### config.mk
export PLATFORM = ihp-sg13g2
export DESIGN_NAME = irq_pending_latch
export DESIGN_NICKNAME = d
export VERILOG_FILES = /design/src/rtl/irq_pkg.sv /design/src/rtl/irq_edge_detect.sv /design/src/rtl/irq_pending_latch.sv
export SDC_FILE = /design/constraint.sdc
export NUM_CORES = 1
export LEC_CHECK = 0
export ABC_AREA = 1
export ABC_CLOCK_PERIOD_IN_PS = 1300
export BUFFER_PORTS_ARGS = -buffer_cell sg13g2_buf_4
export CAP_MARGIN = 20
export CORE_MARGIN = 24
export CORE_UTILIZATION = 45
export DETAILED_ROUTE_END_ITERATION = 10
export GPL_TIMING_DRIVEN = 0
export PLACE_DENSITY_LB_ADDON = 0.2
export SYNTH_ARGS = -nofsm -noshare
export SYNTH_HDL_FRONTEND = slang
export SYNTH_HIERARCHICAL = 1
export SYNTH_SLANG_ARGS = --single-unit
### constraint.sdc
create_clock -name clk -period 1.3 [get_ports clk]
set_input_delay 0.26 -clock clk [delete_from_list [all_inputs] [get_ports clk]]
set_output_delay 0.26 -clock clk [all_outputs]
set_load 0.02 [all_outputs]
### src/rtl/irq_pkg.sv
// Shared constants, FSM state type and index helper for irq_pending_latch.
// Used by irq_edge_detect and irq_pending_latch.
package irq_pkg;

    localparam int N_SRC = 8;
    localparam int IDX_W = 3;
    localparam int CNT_W = 4;

    typedef enum logic [1:0] {
        IDLE  = 2'd0,
        ARMED = 2'd1,
        LOCK  = 2'd2
    } irq_state_e;

    function automatic logic [N_SRC-1:0] idx_onehot(
        input logic [IDX_W-1:0] idx
    );
        logic [N_SRC-1:0] v;
        v      = '0;
        v[idx] = 1'b1;
        return v;
    endfunction

endpackage

### src/rtl/irq_edge_detect.sv
// Per-source set-term generator: rising-edge or level, selected by edge_sel.
// Holds the previous-cycle sample of the request lines.
module irq_edge_detect
    import irq_pkg::*;
(
    input  logic             clk,
    input  logic             rst,
    input  logic [N_SRC-1:0] irq_in,
    input  logic [N_SRC-1:0] edge_sel,
    output logic [N_SRC-1:0] set
);

    logic [N_SRC-1:0] irq_d;

    always_ff @(posedge clk) begin
        if (rst) begin
            irq_d <= '0;
        end else begin
            irq_d <= irq_in;
        end
    end

    assign set = (edge_sel & irq_in & ~irq_d) | (~edge_sel & irq_in);

endmodule

### src/rtl/irq_pending_latch.sv
// Sticky maskable pending latch with ack-throttling FSM feeding an 8-in encoder.
// Optional sticky overflow flags when IRQ_LATCH_OVF_EN is defined.
module irq_pending_latch
    import irq_pkg::*;
#(
    parameter int LOCK_CYC = 2
)
(
    input  logic             clk,
    input  logic             rst,
    input  logic [N_SRC-1:0] irq_in,
    input  logic [N_SRC-1:0] edge_sel,
    input  logic [N_SRC-1:0] mask,
    output logic [N_SRC-1:0] pend_out,
    output logic             pend_valid,
    input  logic             ack,
    input  logic [IDX_W-1:0] ack_idx,
    output logic             idle,
    output logic [N_SRC-1:0] ovf,
    input  logic             ovf_clr
);

    localparam logic [CNT_W-1:0] LOCK_INIT = CNT_W'(LOCK_CYC - 1);

    if (LOCK_CYC < 1 || LOCK_CYC > 15) begin : g_bad_lock
        $error("LOCK_CYC must be in 1..15");
    end

    logic [N_SRC-1:0] set;
    logic [N_SRC-1:0] clr;
    logic [N_SRC-1:0] pending;
    logic [N_SRC-1:0] pend_nxt;
    logic             any_out;
    logic             accept;
    irq_state_e       state_q;
    irq_state_e       state_d;
    logic [CNT_W-1:0] cnt_q;
    logic [CNT_W-1:0] cnt_d;

    irq_edge_detect u_edge (
        .clk      (clk),
        .rst      (rst),
        .irq_in   (irq_in),
        .edge_sel (edge_sel),
        .set      (set)
    );

    assign any_out    = |pend_out;
    assign pend_valid = (state_q == ARMED) && any_out;
    assign accept     = ack && pend_valid;
    assign clr        = accept ? idx_onehot(ack_idx) : '0;

    // Set dominates clear so a same-cycle event is never lost.
    assign pend_nxt = set | (pending & ~clr);

    always_ff @(posedge clk) begin
        if (rst) begin
            pending  <= '0;
            pend_out <= '0;
            idle     <= 1'b1;
        end else begin
            pending  <= pend_nxt;
            pend_out <= pend_nxt & ~mask;
            idle     <= ~|pend_nxt;
        end
    end

    always_ff @(posedge clk) begin
        if (rst) begin
            state_q <= IDLE;
            cnt_q   <= '0;
        end else begin
            state_q <= state_d;
            cnt_q   <= cnt_d;
        end
    end

    always_comb begin
        state_d = state_q;
        cnt_d   = cnt_q;
        unique case (state_q)
            IDLE: begin
                if (any_out) begin
                    state_d = ARMED;
                end
            end
            ARMED: begin
                if (accept) begin
                    state_d = LOCK;
                    cnt_d   = LOCK_INIT;
                end else if (!any_out) begin
                    state_d = IDLE;
                end
            end
            LOCK: begin
                if (cnt_q == '0) begin
                    state_d = any_out ? ARMED : IDLE;
                end else begin
                    cnt_d = cnt_q - 1'b1;
                end
            end
            default: begin
                state_d = IDLE;
                cnt_d   = '0;
            end
        endcase
    end

`ifdef IRQ_LATCH_OVF_EN
    logic [N_SRC-1:0] ovf_q;
    logic [N_SRC-1:0] ovf_set;

    // Only edge sources can overrun; a level line simply stays pending.
    assign ovf_set = edge_sel & set & pending & ~clr;

    always_ff @(posedge clk) begin
        if (rst) begin
            ovf_q <= '0;
        end else begin
            ovf_q <= (ovf_q & {N_SRC{~ovf_clr}}) | ovf_set;
        end
    end

    assign ovf = ovf_q;
`else
    logic unused_ovf_clr;

    assign unused_ovf_clr = ovf_clr;
    assign ovf            = '0;
`endif

endmodule

==> results.yml, run 1 <==
run_status:
  status: "finished, final reports clean"
routing:
  wl_per_cell_microns: 20.1
  detail_route.iter0.violations: 29
  drc: 0
  drt-total-wl_microns: 5000
  firstDrtPassIters: 4
  ant_nets: 0
  via_per_inst: 4.57
  vias: 1139
cells_and_area:
  multi_input_area_sq_um: 889
  drive_gt1_share_pct: 32.1
  n_antenna_cell: 0
  fin_nets: 281
  seq_area_sq_um: 1520
  layoutNonFillerInstCount: 249
  final_area_sq_um: 3680
  syn_to_final_growth_pct: 38.5
  fill_cells: 293
grt:
  overflow: 0
  grt_pass1_wl_microns: 8070
  use_metal4_pct: 0
  grt_max_degree: 9
  busiest_layer: "Metal2"
  metal2_usage_pct: 11.1
  grtUsagemetal3_pct: 8.90
  grt_antenna_before_repair: 0
  track_usage_pct: 4.95
  grt_pass1_vias: 1341
critical_path:
  path_class: "register to register"
  endpoint_kind: "register"
  required_ns: 1.40
  crit_slowest_cell: "dfrbpq_1"
  critical-path-max-stage-delay_ns: 0.20
  start_kind: "register"
  cpMostUsedCell: "nand2_1"
  crit_family: "simple AND/OR/NAND/NOR gates"
  cp_cell_sequence: "nor2_2, nand2_1, nor2_2, nor3_2, buf_8, nand3_1, a21oi_2, nand2_1, nor2_1, nand2_1, nand2_1"
  path_buf_inv: 1
  startpoint: "pend_out[0]"
  r2r_start: "pend_out[0]"
  crit_arrival_ns: 1.26
  crit_fanout: 8
clock_network:
  cts_tree: "done"
  cts_root_buffer: "buf_4"
  htreeDepth: 3
  clock_latency_ns: 0.22
  clkTransAtPathRegs_ns: 0.04
  cts_sinks: 31
  cts_buffers: 9
  clk_path_buf_depth: 2
pwr:
  switchingPower_uw: 355
  combPwrFrac_pct: 11.4
  power_density_nw_per_um2: 562
  pwr-share-seq_pct: 66.0
  p_total_mw: 2.07
  vdd_drop_max_uv: 2600
  p_int_mw: 1.71
  switching_share_pct: 17.2
  pwr-share-clk_pct: 22.5
  power.leakage_nw: 134
placement:
  dp_hpwl_microns: 4200
  place.gp.congestion: 0.555
  dpl.cell_count: 238
  port_buffers: 39
  place_area_sq_um: 3520
min_path:
  min_from: "mask[0]"
  hold_class: "input port to register"
synth:
  netlist_instances: 158
  ys_seq_area_share_pct: 57.1
  yosysUniqueCellTypes: 19
  ys.warnings.count: 4
  syn_avg_cell_area_sq_um: 16.8
  syn_area_sq_um: 2660
  ys_ff_latch: 31
sta:
  slew_violations: 0
  tightest_slew_ns: 0.201
  skew_ns: 0.00403
  slew_headroom_pct: 92.0
  period_minus_slack_ns: 1.16
  rsz0062_at_grt: "false"
  drv_fanout: 0
  setup_viol: 0
  min_period_over_period_pct: 88.9
  max_freq_mhz: 865
  setup_tns_ns: 0
  timing.final.hold_violations: 0
flow_run:
  maxCapViolations: 0
floorplan:
  die_area_sq_um: 15600
  start_util_pct: 48.2
  core_area_sq_um: 5520
  std_cell_rows: 19
  tap_cells: 0
  die_w_microns: 125
  die-height_microns: 125
  io_pins: 49
## kinds of logic (layout without fill, tap and decap cells)
| logic type | count (synthesis) | after routing | synth area share [%] |
|---|---|---|---|
| other | 3 | 39 | 0.819 |
| AND/OR/NAND/NOR | 69 | 69 | 21.4 |
| buffers and inverters | 30 | 85 | 8.66 |
| flip-flops | 31 | 31 | 57.1 |
| AO/OA/AOI/OAI | 25 | 25 | 12.0 |
## synth_stat cells
cell	count	area (sq um)
inv_4	9	98.0
a21oi_2	16	232
dfrbpq_1	31	1520
nor2_2	2	21.8
nand2b_1	1	9.07
nand2_2	3	32.7
inv_1	11	59.9
nor3_1	11	99.8
nand3_1	8	72.6
o21ai_1	3	27.2
buf_1	10	72.6
a21oi_1	5	45.4
nor2b_1	3	27.2
nor3_2	1	16.3
tiehi	2	14.5
nor2_1	31	225
a221oi_1	1	14.5
nand2_1	9	65.3
tielo	1	7.26
## layout make-up
type / count / area share, %
plain buffers: 10 / 1.97
clock buffers: 9 / 3.55
flip-flops and latches: 31 / 41.2
inverters: 20 / 4.29
repair buffers: 45 / 17.0
multi-input cells: 94 / 24.1
tie cells: 39 / 7.68
clock inverters: 1 / 0.148
## cell usage in the layout, fill, tap and decap left out, drive strengths merged
cell type,n
a21oi,21
o21ai,3
nor2b,3
nand2b,1
a221oi,1
inv,21
nand3,8
nor3,12
tielo,8
nor2,33
buf,64
dfrbpq,31
nand2,12
tiehi,31
## sequential cells by signal, indices dropped and copies added (netlist names)
name and count:
state_q 2, idle 1, u_edge/irq_d 8, pending 8
pend_out 8, cnt_q 4
## worst register-to-register path: stages (launching register included)
cell,delay (ns)
dfrbpq_1,0.20
nor2_2,0.04
nand2_1,0.04
nor2_2,0.06
nor3_2,0.14
buf_8,0.12
nand3_1,0.10
a21oi_2,0.10
nand2_1,0.07
nor2_1,0.08
nand2_1,0.06
nand2_1,0.03
## what timing repair did
item,in CTS,in global routing
endpoints found under the setup margin,0,4
hold buffers,0,0
setup buffers,0,1
resized for setup,0,3
## metrics by stage
stage | setup slack [ns] | hold WS (ns) | util (%)
6_report | 0.144 | 0.171 | 66.8
5_1_grt | 0.00721 | 0.145 | 66.8
4_1_cts | 0.0346 | 0.161 | 66.3
3_5_place_dp | 0.00461 | 0.268 | 63.9
3_3_place_gp | 0.0397 | 0.267 | 63.2
2_1_floorplan | 0.217 | 0.255 | -
## worst paths after layout
path         slack (ns)          end  depth (start not counted)
max reg2reg        0.14         idle                         11
min                0.17  pend_out[0]                          2
min reg2reg        0.28     cnt_q[3]                          2
max                0.14         idle                         11
## power groups by stage
stage	Clock [mW]	Combinational [mW]	Sequential [mW]
final	0.466	0.237	1.37
after global routing	0.526	0.266	1.37
after CTS	0.484	0.232	1.37
after detailed placement	0	0.231	1.38
after global placement	0	0.222	1.38
after floorplan	0	0.116	1.38
## layer usage
metal | wire length, microns | part of all wire, %
Metal4 | 28 | 0.56
Metal5 | 0 | 0
Metal3 | 2530 | 51
Metal2 | 2450 | 49
Note: power is estimated with default switching activity, not from simulation.
==> run 2: changes to the inputs <==
--- a/config.mk
+++ b/config.mk
@@ -10,7 +10,7 @@
 export BUFFER_PORTS_ARGS = -buffer_cell sg13g2_buf_4
 export CAP_MARGIN = 20
 export CORE_MARGIN = 24
-export CORE_UTILIZATION = 45
+export CORE_UTILIZATION = 51
 export DETAILED_ROUTE_END_ITERATION = 10
 export GPL_TIMING_DRIVEN = 0
 export PLACE_DENSITY_LB_ADDON = 0.2
==> results.yml, run 2 (same netlist as run 1, synthesis figures left out) <==
cells_and_area:
  fin_nets: 285
  most-common-layout-cells: "48 x buf_4, 31 x nor2_1, 31 x dfrbpq_1, 31 x tiehi, 19 x buf_1"
  layoutNonFillerInstCount: 253
  final_area_sq_um: 3710
  n_antenna_cell: 0
  mostFrequentLayoutCell: "buf_4"
  drive_gt1_share_pct: 31.6
  reg_top3: "pend_out (8), pending (8), u_edge/irq_d (8)"
  fill_cells: 231
  fin_util_pct: 75.8
  syn_to_final_growth_pct: 39.6
min_path:
  hold_depth: 2
  hold_class: "input port to register"
placement:
  dp_slack_ns: 0.00316
  place_area_sq_um: 3520
  dpl.cell_count: 238
  port_buffers: 39
  place.gp.congestion: 0.550
  dp_hpwl_microns: 4500
floorplan:
  die-height_microns: 120
  core_area_sq_um: 4900
  die_w_microns: 120
  io_pins: 49
  tap_cells: 0
  start_util_pct: 54.3
  die_area_sq_um: 14500
  std_cell_rows: 18
sta:
  drv_fanout: 0
  min_period_over_period_pct: 90.8
  holdWs_ns: 0.174
  timing.final.hold_violations: 0
  period_minus_slack_ns: 1.18
  max_freq_mhz: 847
  setup_viol: 0
  fin_ws_ns: 0.120
  slew_violations: 0
  setup_tns_ns: 0
  slew_headroom_pct: 93.1
  skew_ns: 0.00340
  tightest_slew_ns: 0.172
clock_network:
  cts_buffers: 9
  clkTransAtPathRegs_ns: 0.04
  cts_tree: "done"
  cts_hold_buf: 0
  cts_sinks: 31
  clk_path_buf_depth: 2
  cts_root_buffer: "buf_4"
  htreeDepth: 3
  clock_latency_ns: 0.22
pwr:
  power.leakage_nw: 97.5
  p_total_mw: 2.07
  vdd_drop_max_uv: 3520
  power_density_nw_per_um2: 559
routing:
  drc: 0
  wl_metal2_microns: 2780
  via_per_inst: 4.60
  vias: 1163
  ant_nets: 0
  firstDrtPassIters: 4
  wl_per_cell_microns: 20.8
  metal4_length_microns: 24
  detail_route.iter0.violations: 57
  metal3WireLength_microns: 2440
  drt-total-wl_microns: 5270
critical_path:
  endpoint_kind: "register"
  required_ns: 1.40
  path_class: "register to register"
  crit_fanout: 8
  start_kind: "register"
  crit_arrival_ns: 1.28
  reg2regPathDepth: 11
grt:
  overflow: 0
  grt_antenna_before_repair: 0
  grt_max_degree: 9
  track_usage_pct: 5.33
  grt_pass1_wl_microns: 7980
  grt_pass1_vias: 1264
run_status:
  status: "finished, final reports clean"
flow_run:
  maxCapViolations: 0
run 2: cell count changes in the layout (fill, tap and decap cells not counted):
cell   delta
buf_1     +4
run 2: critical path, stage by stage, from the launching register on:
cell	delay [ns]
dfrbpq_1	0.20
nor2_1	0.06
nand2_2	0.04
nor2_2	0.06
nor3_2	0.14
buf_8	0.12
nand3_1	0.09
a21oi_2	0.11
nand2_1	0.07
nor2_1	0.07
nand2_1	0.06
nand2_1	0.04
run 2: final cells by class:
cell class                 instances  area (sq um)  area share [%]
buffer                            10          72.6            1.96
multi-input combinational         94           889            23.9
clock inverter                     1          5.44           0.147
sequential                        31          1520            40.9
clock buffer                       9           131            3.52
tie                               39           283            7.62
inverter                          20           158            4.25
timing repair buffer              49           655            17.6
run 2: timing repair:
action | 4_1_cts | 5_1_grt
resized for setup | 0 | 3
setup buffers | 0 | 5
endpoints found under the setup margin | 0 | 3
run 2: path summary, 6_finish.rpt:
kind,start,end,slack [ns]
min reg2reg,cnt_q[3],cnt_q[3],0.29
min,mask[0],pend_out[0],0.17
max reg2reg,pend_out[5],idle,0.12
max,pend_out[5],idle,0.12
run 2: metal layers:
metal	part of all wire, %	GRT usage, %
Metal2	53	12.6
Metal3	46	9.05
Metal5	0.28	0
Metal4	0.46	0
run 2: report_power, final:
group	internal [mW]	switching (mW)
logic	0.114	0.129
clock network	0.254	0.209
registers	1.35	0.0195
total	1.72	0.357
==> run 3: changes to the inputs <==
--- a/config.mk
+++ b/config.mk
@@ -11,6 +11,7 @@
 export CAP_MARGIN = 20
 export CORE_MARGIN = 24
 export CORE_UTILIZATION = 51
+export CTS_BUF_LIST = sg13g2_buf_16
 export DETAILED_ROUTE_END_ITERATION = 10
 export GPL_TIMING_DRIVEN = 0
 export PLACE_DENSITY_LB_ADDON = 0.2
==> results.yml, run 3 (same netlist as run 1, synthesis figures left out) <==
run_status:
  status: "finished, final reports clean"
sta:
  drv_fanout: 0
  slew_violations: 0
  period_minus_slack_ns: 1.20
  timing.final.hold_violations: 0
  min_period_over_period_pct: 92.3
  slew_headroom_pct: 93.2
  setup_viol: 0
  max_freq_mhz: 834
  tightest_slew_ns: 0.171
  skew_ns: 0.00326
grt:
  overflow: 0
  grt_antenna_before_repair: 0
  grt_pass1_vias: 1293
  grt_pass1_wl_microns: 8500
  track_usage_pct: 5.72
  grt_max_degree: 9
routing:
  vias: 1177
  wl_metal2_microns: 2880
  topRoutingLayerUsed: "Metal4"
  via_per_inst: 4.73
  drt-total-wl_microns: 5480
  ant_nets: 0
  metal4_length_microns: 67
  firstDrtPassIters: 4
  wl_per_cell_microns: 22.0
  detail_route.iter0.violations: 37
  metal3WireLength_microns: 2530
  drc: 0
floorplan:
  die-height_microns: 120
  start_util_pct: 54.3
  core_area_sq_um: 4900
  die_area_sq_um: 14500
  std_cell_rows: 18
  die_w_microns: 120
  tap_cells: 0
  io_pins: 49
placement:
  dp_hpwl_microns: 4500
  dpl.cell_count: 238
  place_area_sq_um: 3520
  place.gp.congestion: 0.550
  port_buffers: 39
clock_network:
  clk_path_buf_depth: 2
  cts_root_buffer: "buf_16"
  clkTransAtPathRegs_ns: 0.02
  cts_sinks: 31
  clock_latency_ns: 0.16
  htreeDepth: 3
  cts_tree: "done"
  cts_buffers: 9
  cts_hold_buf: 0
critical_path:
  required_ns: 1.34
  start_kind: "register"
  crit_arrival_ns: 1.24
  endpoint_kind: "register"
  crit_fanout: 8
  path_class: "register to register"
pwr:
  vdd_drop_max_uv: 15700
  power.leakage_nw: 91.8
  p_total_mw: 2.95
  power_density_nw_per_um2: 744
cells_and_area:
  most-common-layout-cells: "39 x buf_4, 31 x nor2_1, 31 x dfrbpq_1, 31 x tiehi, 16 x a21oi_2"
  n_antenna_cell: 0
  drive_gt1_share_pct: 32.1
  reg_top3: "pend_out (8), pending (8), u_edge/irq_d (8)"
  mostFrequentLayoutCell: "buf_4"
  layoutNonFillerInstCount: 249
  syn_to_final_growth_pct: 48.9
  fin_nets: 281
  final_area_sq_um: 3960
min_path:
  hold_class: "input port to register"
flow_run:
  maxCapViolations: 0
[run 3: worst paths after layout]
check | startpoint | endpoint | slack, ns | cells past startpoint
max reg2reg | pend_out[5] | idle | 0.10 | 11
max | pend_out[5] | idle | 0.10 | 11
min | mask[3] | pend_out[3] | 0.23 | 2
min reg2reg | cnt_q[3] | cnt_q[3] | 0.28 | 2
[run 3: routing by layer]
| metal | track usage [%] | up-vias |
|---|---|---|
| Metal1 | - | 672 |
| Metal2 | 13.6 | 487 |
| Metal3 | 9.68 | 18 |
| Metal4 | 0 | 0 |
| Metal5 | 0 | - |
[run 3: cell type report]
type / instances / area (sq um)
Fill cell: 205 / 938
Tie cell: 39 / 283
Clock buffer: 9 / 408
Buffer: 10 / 72.6
Clock inverter: 1 / 5.44
Timing Repair Buffer: 45 / 626
Inverter: 20 / 158
Multi-Input combinational cell: 94 / 889
Sequential cell: 31 / 1520
[run 3: repair_timing]
| action | in CTS | in global routing |
|---|---|---|
| gates resized for setup | 0 | 3 |
| setup buffers | 0 | 1 |
| hold endpoints to repair | 0 | 0 |
| setup endpoints to repair | 0 | 4 |
[run 3: where the power goes]
part	switching, mW	internal [mW]
clock	0.328	1.00
sequential	0.0195	1.35
combinational	0.131	0.111
[run 3: metrics by stage]
| stage | utilization, % | worst slack (ns) | hold slack (ns) | setup TNS (ns) |
|---|---|---|---|---|
| after floorplan | - | 0.217 | 0.255 | 0 |
| after global placement | 71.2 | 0.0566 | 0.269 | 0 |
| after detailed placement | 71.9 | 0.00316 | 0.286 | 0 |
| after CTS | 80.4 | 0.00631 | 0.223 | 0 |
| after global routing | 80.9 | -0.0171 | 0.218 | -0.0171 |
| final | 80.9 | 0.100 | 0.234 | 0 |
[run 3: critical path: stages, from the launching register on]
cell      delay, ns
dfrbpq_1       0.19
nor2_1         0.06
nand2_2        0.04
nor2_2         0.06
nor3_2         0.16
buf_8          0.12
nand3_1        0.12
a21oi_2        0.11
nand2_1        0.06
nor2_1         0.07
nand2_1        0.06
nand2_1        0.04
